## src/rtl/arb3_mux_sel.sv

```systemverilog
// arb3_mux_sel: registered round-robin arbiter for three requesters that also
// produces the 2-bit select for a downstream 3:1 mux (00=a, 01=b, 10=c).
//
// Ports:
//   clk       in   rising-edge clock
//   rst_n     in   asynchronous active-low reset
//   req[2:0]  in   request per source, bit i = source i
//   done      in   owner finished; releases the grant at the next edge
//   gnt[2:0]  out  registered one-hot grant, zero when idle
//   gnt_valid out  registered, equals |gnt
//   sel[1:0]  out  registered index of the current owner; holds while idle
//   hold_cnt  out  registered count of cycles the owner has held (debug)
//
// MAX_HOLD (1..255) bounds how long one owner keeps the grant while any other
// source is requesting.
module arb3_mux_sel #(
  parameter int MAX_HOLD = 8
) (
  input  logic       clk,
  input  logic       rst_n,
  input  logic [2:0] req,
  input  logic       done,
  output logic [2:0] gnt,
  output logic       gnt_valid,
  output logic [1:0] sel,
  output logic [7:0] hold_cnt
);

  typedef enum logic {IDLE, GRANT} state_t;

  localparam logic [7:0] HOLD_LIM = 8'(MAX_HOLD);

  state_t     state_q, state_d;
  logic [1:0] ptr_q, ptr_d;
  logic [1:0] sel_d;
  logic [2:0] gnt_d;
  logic [7:0] hold_d;
  logic [2:0] owner_oh;
  logic       others, rel;
  logic [1:0] scan_ptr;
  logic [2:0] scan_req;
  logic [2:0] pick;      // {found, idx}

  // First set bit of r scanning p, p+1, p+2 (mod 3). An illegal pointer
  // finds nothing so the block falls back to a clean state.
  function automatic logic [2:0] rr_pick(input logic [1:0] p, input logic [2:0] r);
    logic [2:0] res;
    res = 3'b000;
    unique case (p)
      2'd0: begin
        if      (r[0]) res = 3'b100;
        else if (r[1]) res = 3'b101;
        else if (r[2]) res = 3'b110;
      end
      2'd1: begin
        if      (r[1]) res = 3'b101;
        else if (r[2]) res = 3'b110;
        else if (r[0]) res = 3'b100;
      end
      2'd2: begin
        if      (r[2]) res = 3'b110;
        else if (r[0]) res = 3'b100;
        else if (r[1]) res = 3'b101;
      end
      default: res = 3'b000;
    endcase
    return res;
  endfunction

  always_comb begin
    state_d  = state_q;
    ptr_d    = ptr_q;
    sel_d    = sel;
    gnt_d    = gnt;
    hold_d   = hold_cnt;

    // In GRANT, sel is the owner index.
    owner_oh = 3'b001 << sel;
    others   = |(req & ~owner_oh);
    rel      = ~|(req & owner_oh) | done | ((hold_cnt >= HOLD_LIM) & others);

    // On release the pointer moves past the owner and the owner is masked,
    // so re-arbitration in the same edge hands off without a bubble.
    scan_ptr = ptr_q;
    scan_req = req;
    if (state_q == GRANT && rel) begin
      scan_ptr = (sel == 2'd2) ? 2'd0 : sel + 2'd1;
      scan_req = req & ~owner_oh;
    end
    pick = rr_pick(scan_ptr, scan_req);

    unique case (state_q)
      IDLE: begin
        if (pick[2]) begin
          state_d = GRANT;
          gnt_d   = 3'b001 << pick[1:0];
          sel_d   = pick[1:0];
          hold_d  = 8'd1;
        end
      end
      GRANT: begin
        if (rel) begin
          ptr_d = scan_ptr;
          if (pick[2]) begin
            gnt_d  = 3'b001 << pick[1:0];
            sel_d  = pick[1:0];
            hold_d = 8'd1;
          end else begin
            state_d = IDLE;
            gnt_d   = 3'b000;
            hold_d  = 8'd0;
          end
        end else if (hold_cnt >= HOLD_LIM) begin
          // Limit reached with nobody waiting: keep the grant, restart count.
          hold_d = 8'd1;
        end else if (hold_cnt != 8'hff) begin
          hold_d = hold_cnt + 8'd1;
        end
      end
      default: begin
        state_d = IDLE;
        gnt_d   = 3'b000;
        hold_d  = 8'd0;
      end
    endcase

    // An illegal index (11) recovers to source 0 at the next edge.
    if (ptr_d == 2'b11) ptr_d = 2'd0;
    if (sel_d == 2'b11) sel_d = 2'd0;
  end

  always_ff @(posedge clk or negedge rst_n) begin
    if (!rst_n) begin
      state_q   <= IDLE;
      ptr_q     <= 2'd0;
      sel       <= 2'd0;
      gnt       <= 3'b000;
      gnt_valid <= 1'b0;
      hold_cnt  <= 8'd0;
    end else begin
      state_q   <= state_d;
      ptr_q     <= ptr_d;
      sel       <= sel_d;
      gnt       <= gnt_d;
      gnt_valid <= |gnt_d;
      hold_cnt  <= hold_d;
    end
  end

  always_ff @(posedge clk) begin
    if (rst_n) begin
      assert (sel != 2'b11);
      assert ($countones(gnt) <= 1);
    end
  end

endmodule

```

## config.mk

```make
export PLATFORM = ihp-sg13g2
export DESIGN_NAME = arb3_mux_sel
export DESIGN_NICKNAME = d
export VERILOG_FILES = /design/src/rtl/arb3_mux_sel.sv
export SDC_FILE = /design/constraint.sdc
export NUM_CORES = 1
export LEC_CHECK = 0
export BUFFER_PORTS_ARGS = -buffer_cell sg13g2_buf_2
export CORE_UTILIZATION = 35
export DETAILED_ROUTE_END_ITERATION = 8
export GPL_TIMING_DRIVEN = 0
export HOLD_SLACK_MARGIN = 0.08
export PLACE_DENSITY = 0.64
export SYNTH_ARGS = -nofsm -noshare
export SYNTH_HDL_FRONTEND = slang
export SYNTH_SLANG_ARGS = --single-unit
```

## constraint.sdc

```tcl
create_clock -name clk -period 1.16 [get_ports clk]
set_input_delay 0.058 -clock clk [delete_from_list [all_inputs] [get_ports clk]]
set_output_delay 0.058 -clock clk [all_outputs]
set_load 0.01 [all_outputs]
```

==> results by group, run 1 <==
Routing
  • Metal4 wire len: 253 um
  • First-pass DRT Iterations: 4
  • Vias/cell: 5.88
  • Routed len/inst: 22.1 um
  • Detailed-route via count: 970
  • Antenna viol nets, final: 0
  • DRC Markers: 0
  • Metal2 wire length: 1900 um
  • Initial drt markers: 159
  • Metal3 WL: 1490 um
  • Post-Route WL: 3640 um

Global routing
  • Total GRT Usage: 0.0489
  • Grt ovf: 0
  • Pin count of the biggest net entering global routing: 9
  • Antenna violations before repair: 0
  • First-pass GRT wire length: 5750 um
  • Number of global-route vias before repair: 961

Floorplan
  • Die Wd: 102 um
  • N_taps: 0
  • # rows: 17
  • I/O pins: 20
  • Core area: 0.00429 mm^2
  • Starting Density: 0.367
  • Die Y: 102 um
  • DIE AREA: 0.0104 mm^2

CTS
  • Worst-skew pair later-pin latency: 0.17 ns
  • Max Root-Sink Buffers: 2
  • CTS tree: built
  • Clk root buf: buf_2
  • CTS H-tree lvls: 1
  • CTS Sinks: 13
  • CTS Buf Count: 3
  • CTS clk-pin slew, worst paths: 0.07 ns

Pwr
  • Sequential Power Share: 0.466
  • Peak VDD IR: 6.77 mV
  • Clock share of power: 0.069
  • Sw Share: 0.347
  • Pleak: 146 nW
  • Combinational power share: 0.465
  • P_int: 1.35 mW
  • Net Sw Power: 720 uW
  • PD cells: 1010 mW/mm^2

Timing
  • Max-fanout violation count: 0
  • Worst Hold Margin: 0.144 ns
  • Max Fclk: 701 MHz
  • Final worst slack: -0.266 ns
  • Worst slew pin tran: 0.261 ns
  • RSZ-0062 raised after global routing: true
  • Min cycle time layout: 1.43 ns
  • Fin Clk Skew: 0.00148 ns
  • Max-slew headroom: 0.896
  • Setup TNS: -2.56 ns
  • Period utilization: 1.23
  • Final Slew Violations: 0
  • Final hold viol count: 0
  • Final setup viols: 13

Yosys
  • Prevailing post-synth register cell: dfrbpq_1
  • Largest cells by area after synthesis: dfrbpq_1, o21ai_1, a21oi_1
  • Register area share after synthesis: 0.405
  • Synth Register Bits: 13
  • Most frequent cells after synthesis: o21ai_1, dfrbpq_1, inv_1
  • Synth area leader: dfrbpq_1
  • Distinct cell type count after synthesis: 26
  • Mapped Cells: 113
  • Synthesized area per cell: 13.9 um^2
  • Top-count cell post-synth: o21ai_1
  • Area share of the largest cell type after synthesis: 0.405
  • Syn Std Cell Area: 0.00157 mm^2
  • Yosys warns: 1

Finish
  • Final Net Count: 172
  • Fraction of layout cells with a size suffix above 1: 0.285
  • # diodes: 0
  • Syn-to-layout area delta: 31.1%
  • Post-route cell area: 0.00206 mm^2
  • Final core occ: 0.481

Placed design
  • Gpl congestion: 0.492
  • Count of input and output buffers: 15
  • Placed Instance Area: 0.00175 mm^2
  • DP HPWL: 2490 um

Worst setup path
  • Arr. time, crit path: 1.46 ns
  • Worst path top cell family by delay: compound AO/OA/AOI/OAI gates
  • Crit-path max FO: 6
  • Critical Path Most Common Cell: o21ai_1
  • Delay of the slowest critical-path stage: 0.24 ns
  • Worst Setup End Kind: flip-flop
  • CP Cell Sequence: mux2_1 > mux2_2 > buf_1 > nand2_2 > o21ai_1 > a21o_1 > o21ai_1 > a221oi_1
  • Worst endpoint required time: 1.19 ns
  • Path type of the worst setup path: reg2reg
  • Critical Path Source Type: flip-flop
  • Slowest CP cell: dfrbpq_2
  • Buf+Inv Stages, Crit Path: 1

Outcome
  • Status: complete, but fails checks
  • Failing checks: negative setup slack

Run
  • Max-capacitance violation count: 0

Worst hold path
  • Hold Path Class: in2reg
placed cells by master, fill, tap and decap left out, drive strengths merged:
cell type,Yosys,final
nand2b,2,2
mux2,3,3
nand3b,1,1
o21ai,19,19
a22oi,2,2
nand4,1,1
and2,2,2
a221oi,2,2
or2,7,7
inv,11,12
nor2,6,6
nor4,1,1
nand2,8,8
a21oi,9,9
dfrbpq,13,13
nor2b,3,3
tielo,1,4
nand3,5,5
and3,1,1
or3,3,3
a21o,3,3
nor3,6,6
buf,4,52
path summary, 6_finish.rpt:
check                                 start                       to  slack (ns)  cells past startpoint
max                        sel[1]$_DFF_PN0_         sel[1]$_DFF_PN0_       -0.27                      8
min                                  req[0]         gnt[0]$_DFF_PN0_        0.14                      3
max reg2reg                sel[1]$_DFF_PN0_         sel[1]$_DFF_PN0_       -0.27                      8
min reg2reg                gnt[1]$_DFF_PN0_         gnt[1]$_DFF_PN0_        0.32                      2
max in group asynchronous             rst_n  hold_cnt[0]$_DFFE_PN0P_        0.85                      2
min in group asynchronous             rst_n         sel[0]$_DFF_PN0_        0.23                      2
logic make-up after synthesis:
family / Yosys count / synth area share
mux: 3 / 0.0346
buf+inv: 15 / 0.0565
simple gates: 46 / 0.281
compound gates: 35 / 0.218
other cells: 1 / 0.00461
flops: 13 / 0.405
per-stage QoR:
stage	setup WS, ns	power, mW	std cells
2_1_floorplan	-0.0927	1.45	116
3_3_place_gp	-0.234	1.66	131
3_5_place_dp	-0.301	1.69	133
4_1_cts	-0.209	1.95	154
5_1_grt	-0.341	2.21	165
6_report	-0.266	2.07	165
cell type report:
class                      count  area, um^2
multi-input combinational     84         902
fill                         268        2220
clock buffer                   3        27.2
clock inverter                 1        5.44
timing repair buffer          45         368
inverter                      11        59.9
sequential                    13         642
buffer                         4        29.0
tie                            4        29.0
state kept, by name (all words and copies together) (netlist names):
name	count
sel	2
gnt	3
gnt_valid	1
hold_cnt	4
ptr_q	2
state_q	1
worst min-delay path, delay by kind of cell:
kind | cells | cell delay, ns
buffers and inverters | 1 | 0.08
AO/OA/AOI/OAI | 2 | 0.15
routing by layer:
layer | vias to the layer above | global-route usage | share of wire
Metal1 | 499 | - | -
Metal4 | 0 | 0 | 0.069
Metal5 | - | 0 | 0
Metal3 | 47 | 0.0733 | 0.41
Metal2 | 424 | 0.130 | 0.52
power groups by stage:
stage / Sequential (mW) / Clock (mW) / Combinational (mW)
6_report: 0.966 / 0.144 / 0.964
5_1_grt: 0.986 / 0.168 / 1.06
4_1_cts: 0.966 / 0.149 / 0.839
3_5_place_dp: 0.977 / 0 / 0.710
3_3_place_gp: 0.970 / 0 / 0.695
2_1_floorplan: 0.977 / 0 / 0.469
timing repair:
action                                  CTS  global route
setup buffers                            17            11
gates cloned                              0             0
hold buffers                              0             0
pin swaps                                21            21
gates resized for setup                  11             6
endpoints found under the setup margin   13            13
Power figures use the tool's default switching activity.
==> run 2: changes to the inputs <==
- ABC_AREA: not set -> 1
- CORE_AREA: not set -> 18 18 81 84
- CORE_UTILIZATION: 35 -> not set
- DIE_AREA: not set -> 0 0 99 102
- PLACE_DENSITY: 0.64 -> 0.67
==> results by group, run 2 <==
Outcome
  • Status: complete, but fails checks
  • Failing checks: negative setup slack

Timing
  • Min cycle time layout: 1.35 ns
  • Final hold viol count: 0
  • Worst slew pin tran: 0.220 ns
  • Max Fclk: 741 MHz
  • RSZ-0062 raised after global routing: true
  • Period utilization: 1.16
  • Fin Clk Skew: 0.000181 ns
  • Max-slew headroom: 0.912
  • Max-fanout violation count: 0
  • Final worst slack: -0.190 ns
  • Final setup viols: 11
  • Final Slew Violations: 0

Worst setup path
  • Critical Path Source Type: flip-flop
  • Critical Path Most Common Cell: nand3_1
  • CP Cell Sequence: inv_4 > nand3_1 > nand2_1 > nor2b_1 > nor2b_2 > nand2_2 > nand3b_1 > nand2_1 > nand3_1 > nand3_1 > inv_1 > o21ai_1 > nor2b_1
  • Worst endpoint required time: 1.21 ns
  • Arr. time, crit path: 1.40 ns
  • Worst path top cell family by delay: simple AND/OR/NAND/NOR gates
  • Crit-path max FO: 7
  • Path type of the worst setup path: reg2reg
  • Buf+Inv Stages, Crit Path: 2
  • CP Launch Point: sel[1]$_DFF_PN0_
  • Delay of the slowest critical-path stage: 0.25 ns
  • Worst reg2reg path startpoint: sel[1]$_DFF_PN0_
  • Worst Setup End Kind: flip-flop
  • Slowest CP cell: dfrbpq_2

Floorplan
  • I/O pins: 20
  • Core area: 0.00401 mm^2
  • N_taps: 0
  • DIE AREA: 0.0101 mm^2
  • Die Wd: 99 um
  • Die Y: 102 um
  • Starting Density: 0.357
  • # rows: 17

Yosys
  • Synthesized area per cell: 13.4 um^2
  • Simple-gate portion of the synthesized area: 0.382
  • XOR/XNOR share of the synthesized area: 0.0102
  • Register area share after synthesis: 0.445
  • Main combinational cell family by area after synthesis: simple AND/OR/NAND/NOR gates
  • Mapped Cells: 107
  • Largest cells by area after synthesis: dfrbpq_1, nand2_1, nand2_2
  • Most frequent cells after synthesis: nand2_1, inv_1, dfrbpq_1, nand2_2, nand3_1
  • Distinct cell type count after synthesis: 20
  • Top-count cell post-synth: nand2_1
  • Syn Std Cell Area: 0.00143 mm^2
  • Synth area leader: dfrbpq_1
  • Yosys warns: 1
  • Mux contribution to synthesized area: 0
  • Synth Register Bits: 13
  • Area share of the largest cell type after synthesis: 0.445
  • Prevailing post-synth register cell: dfrbpq_1
  • Complex-gate fraction of the synthesized area: 0.0635

Global routing
  • Antenna violations before repair: 0
  • Pin count of the biggest net entering global routing: 9
  • First-pass GRT wire length: 3940 um
  • Grt ovf: 0
  • Total GRT Usage: 0.0353
  • Number of global-route vias before repair: 688

CTS
  • CTS Sinks: 13
  • CTS H-tree lvls: 1
  • CTS clk-pin slew, worst paths: 0.07 ns
  • Max Root-Sink Buffers: 2
  • Worst-skew pair later-pin latency: 0.17 ns
  • Clk root buf: buf_2
  • CTS Buf Count: 3
  • CTS tree: built

Routing
  • Post-Route WL: 2410 um
  • Metal3 WL: 932 um
  • DRC Markers: 0
  • First-pass DRT Iterations: 3
  • Initial drt markers: 31
  • Detailed-route via count: 680
  • Metal2 wire length: 1400 um
  • Vias/cell: 4.93
  • Antenna viol nets, final: 0
  • Metal4 wire len: 73 um
  • Routed len/inst: 17.4 um

Finish
  • Number of flip-flops in the largest register: 4
  • Biggest regs: hold_cnt (4), gnt (3)
  • Post-route cell area: 0.00172 mm^2
  • Fraction of layout cells with a size suffix above 1: 0.355
  • Top reg by flops: hold_cnt
  • # diodes: 0
  • Most frequent cells in the layout: nand2_1, buf_2, nand2_2
  • Final Net Count: 145
  • FILL cells: 254
  • Syn-to-layout area delta: 20.6%

Pwr
  • Power, Total: 1.97 mW
  • Pleak: 152 nW
  • PD cells: 1140 mW/mm^2
  • Peak VDD IR: 15.0 mV

Placed design
  • DP HPWL: 1960 um
  • Count of input and output buffers: 15
  • Placed Instance Area: 0.00161 mm^2
  • Gpl congestion: 0.473

Run
  • Max-capacitance violation count: 0

Worst hold path
  • Hold Path Class: in2async
-- run 2: cell types whose count changed after synthesis, moves of 6 or more --
cell,before,now
a21oi_1,9,3
nand2_1,7,22
nand2_2,1,13
o21ai_1,19,7
or2_1,7,0
-- run 2: cells by family (layout without fill, tap and decap cells) --
kind of cell / Yosys count / in the layout
flip-flops: 13 / 13
buffers and inverters: 21 / 49
XOR/XNOR: 1 / 1
AO/OA/AOI/OAI: 10 / 10
AND/OR/NAND/NOR: 61 / 61
other: 1 / 4
-- run 2: worst paths after layout --
| check | cells after the start | slack (ns) | endpoint |
|---|---|---|---|
| worst max-delay path | 13 | -0.19 | sel[0]$_DFF_PN0_ |
| worst min-delay path | 2 | 0.22 | sel[0]$_DFF_PN0_ |
| worst max register to register | 13 | -0.19 | sel[0]$_DFF_PN0_ |
| worst min register to register | 2 | 0.32 | gnt[1]$_DFF_PN0_ |
| max in group asynchronous | 2 | 0.83 | ptr_q[1]$_DFF_PN0_ |
| min in group clk | 6 | 0.27 | gnt[2]$_DFF_PN0_ |
-- run 2: final cells by class --
| class | count | area [um^2] | area share |
|---|---|---|---|
| inverter | 17 | 105 | 0.0611 |
| tie | 4 | 29.0 | 0.0168 |
| multi-input combinational | 72 | 679 | 0.394 |
| timing repair buffer | 24 | 209 | 0.121 |
| clock buffer | 3 | 27.2 | 0.0158 |
| clock inverter | 1 | 5.44 | 0.00316 |
| sequential | 13 | 640 | 0.372 |
| buffer | 4 | 29.0 | 0.0168 |
-- run 2: stage by stage --
step	hold slack, ns	utilization	TNS [ns]	worst slack, ns	std cells
after floorplan	0.155	-	-0.162	-0.0536	110
after global placement	0.287	0.397	-1.18	-0.185	125
after detailed placement	0.287	0.400	-1.37	-0.203	127
after CTS	0.223	0.423	-1.45	-0.187	136
after global routing	0.233	0.430	-3.27	-0.348	138
final	0.219	0.430	-1.56	-0.190	138
-- run 2: what timing repair did --
action | in CTS | in global routing
hold buffers | 0 | 0
gates resized for setup | 3 | 4
setup endpoints to repair | 10 | 11
pin swaps | 1 | 4
gates cloned | 0 | 0
setup buffers | 5 | 2
-- run 2: where the power goes --
| group | switching, mW | total, mW | internal [mW] |
|---|---|---|---|
| logic | 0.499 | 0.874 | 0.376 |
| registers | 0.0976 | 0.955 | 0.858 |
| clock network | 0.0864 | 0.141 | 0.0545 |
-- run 2: routing by layer --
metal | part of all wire | vias up | track usage
Metal2 | 0.58 | 278 | 0.102
Metal4 | 0.030 | 0 | 0
Metal3 | 0.39 | 12 | 0.0446
Metal1 | - | 390 | -
Metal5 | 0 | - | 0
-- run 2: worst register-to-register path, stage delays in order, from the launching register on --
cell	delay [ns]
dfrbpq_2	0.25
inv_4	0.04
nand3_1	0.04
nand2_1	0.06
nor2b_1	0.08
nor2b_2	0.04
nand2_2	0.06
nand3b_1	0.14
nand2_1	0.07
nand3_1	0.11
nand3_1	0.09
inv_1	0.04
o21ai_1	0.10
nor2b_1	0.11
==> run 3: changes to the inputs <==
- CTS_BUF_LIST: not set -> sg13g2_buf_8
==> results by group, run 3 (synthesis gave the netlist of run 2 again) <==
Routing
  • DRC Markers: 0
  • Metal2 wire length: 1410 um
  • Routed len/inst: 17.8 um
  • Initial drt markers: 40
  • Antenna viol nets, final: 0
  • Metal3 WL: 967 um
  • First-pass DRT Iterations: 4
  • Post-Route WL: 2440 um
  • Metal4 wire len: 57 um
  • Detailed-route via count: 693
  • Vias/cell: 5.06

Placed design
  • Count of input and output buffers: 15
  • Gpl congestion: 0.473
  • DP HPWL: 1960 um
  • Placed Instance Area: 0.00161 mm^2
  • Pre-CTS setup slack: -0.203 ns
  • Placed Cells: 127

Floorplan
  • # rows: 17
  • Die Y: 102 um
  • Starting Density: 0.357
  • DIE AREA: 0.0101 mm^2
  • I/O pins: 20
  • Die Wd: 99 um
  • N_taps: 0
  • Core area: 0.00401 mm^2

Worst hold path
  • Hold Path Class: in2async

CTS
  • Worst-skew pair later-pin latency: 0.13 ns
  • Hold buffer count at cts: 0
  • CTS H-tree lvls: 1
  • CTS tree: built
  • CTS Sinks: 13
  • Clk root buf: buf_8
  • Max Root-Sink Buffers: 2
  • CTS clk-pin slew, worst paths: 0.03 ns
  • CTS Buf Count: 3

Worst setup path
  • Worst endpoint required time: 1.17 ns
  • Crit-path max FO: 7
  • Slowest CP cell: dfrbpq_2
  • Critical Path Most Common Cell: nand2_1
  • Delay of the slowest critical-path stage: 0.23 ns
  • Reg2Reg Depth: 13
  • Worst reg2reg path startpoint: sel[1]$_DFF_PN0_
  • Buf+Inv Stages, Crit Path: 1
  • Reg2Reg Setup Slack: -0.18 ns
  • Path type of the worst setup path: reg2reg
  • CP Launch Point: sel[1]$_DFF_PN0_
  • CP Cell Sequence: nand2_1 > nand2_1 > nand3_1 > nand2_1 > nand2_2 > nand3b_1 > nand2_2 > nand2_2 > nand3_1 > buf_1 > nand2_1 > nand2_1 > nor2b_1
  • Critical Path Source Type: flip-flop
  • Worst R2R End: sel[0]$_DFF_PN0_
  • Arr. time, crit path: 1.35 ns
  • Worst Setup End Kind: flip-flop
  • Worst path top cell family by delay: simple AND/OR/NAND/NOR gates

Pwr
  • Peak VDD IR: 15.0 mV
  • Combinational power share: 0.402
  • PD cells: 1200 mW/mm^2
  • Sequential Power Share: 0.456
  • P_int: 1.42 mW
  • Clock share of power: 0.142
  • Sw Share: 0.327
  • Net Sw Power: 690 uW
  • Pleak: 151 nW
  • Power, Total: 2.11 mW

Timing
  • Final hold viol count: 0
  • Max Fclk: 745 MHz
  • Final setup viols: 11
  • Worst slew pin tran: 0.218 ns
  • Period utilization: 1.16
  • Min cycle time layout: 1.34 ns
  • Setup TNS: -1.36 ns
  • Final worst slack: -0.182 ns
  • RSZ-0062 raised after global routing: true
  • Fin Clk Skew: 0.000671 ns
  • Final Slew Violations: 0
  • Worst Hold Margin: 0.264 ns
  • Max-slew headroom: 0.913
  • Max-fanout violation count: 0

Finish
  • Most frequent cells in the layout: nand2_1, inv_1, nand2_2, buf_2
  • FILL cells: 250
  • Final Non-Filler Cells: 137
  • Post-route cell area: 0.00175 mm^2
  • Final Net Count: 144
  • Final core occ: 0.437
  • Fraction of layout cells with a size suffix above 1: 0.343
  • Syn-to-layout area delta: 22.6%
  • Number of flip-flops in the largest register: 4
  • # diodes: 0
  • Biggest regs: hold_cnt (4), gnt (3)
  • Commonest non-fill, non-tap cell in the layout: nand2_1
  • Top reg by flops: hold_cnt

Run
  • Max-capacitance violation count: 0

Global routing
  • Number of global-route vias before repair: 686
  • Grt ovf: 0
  • Pin count of the biggest net entering global routing: 9
  • First-pass GRT wire length: 3950 um
  • Total GRT Usage: 0.0362
  • Antenna violations before repair: 0

Outcome
  • Status: complete, but fails checks
  • Failing checks: negative setup slack
[run 3: power by group through the flow]
stage / sequential (mW) / combinational [mW] / clock [mW]
floorplan: 0.978 / 0.552 / 0
CTS: 0.963 / 0.838 / 0.304
detailed placement: 0.968 / 0.778 / 0
finish: 0.961 / 0.847 / 0.300
global placement: 0.964 / 0.762 / 0
global route: 0.977 / 0.955 / 0.319
[run 3: worst register-to-register path, stage by stage, from the launching register on]
cell and delay, ns:
dfrbpq_2 0.23, nand2_1 0.08, nand2_1 0.04, nand3_1 0.08, nand2_1 0.06, nand2_2 0.09
nand3b_1 0.09, nand2_2 0.10, nand2_2 0.05, nand3_1 0.14, buf_1 0.10, nand2_1 0.04
nand2_1 0.06, nor2b_1 0.05
[run 3: how the worst max path moves through the flow]
stage | to | depth (start not counted)
2_1_floorplan | gnt_valid$_DFF_PN0_ | 16
3_3_place_gp | gnt_valid$_DFF_PN0_ | 13
3_5_place_dp | gnt_valid$_DFF_PN0_ | 15
4_1_cts | sel[0]$_DFF_PN0_ | 13
5_1_grt | gnt_valid$_DFF_PN0_ | 15
6_report | sel[0]$_DFF_PN0_ | 13
[run 3: layer usage]
metal | part of all wire | GRT usage | up-vias
Metal1 | - | - | 388
Metal2 | 0.58 | 0.105 | 295
Metal3 | 0.40 | 0.0457 | 10
Metal4 | 0.023 | 0 | 0
Metal5 | 0 | 0 | -
[run 3: timing repair]
| item | in CTS | in global routing |
|---|---|---|
| setup buffers | 5 | 1 |
| setup endpoints to repair | 10 | 11 |
| resized for setup | 3 | 2 |
| pin swaps | 1 | 1 |
[run 3: area by class of cell]
| type | count | area, um^2 | share of cell area |
|---|---|---|---|
| multi-input cells | 72 | 671 | 0.383 |
| flip-flops and latches | 13 | 640 | 0.365 |
| repair buffers | 23 | 201 | 0.115 |
| inverters | 17 | 105 | 0.0600 |
| clock buffers | 3 | 70.8 | 0.0404 |
| plain buffers | 4 | 29.0 | 0.0166 |
| tie cells | 4 | 29.0 | 0.0166 |
| clock inverters | 1 | 5.44 | 0.00311 |
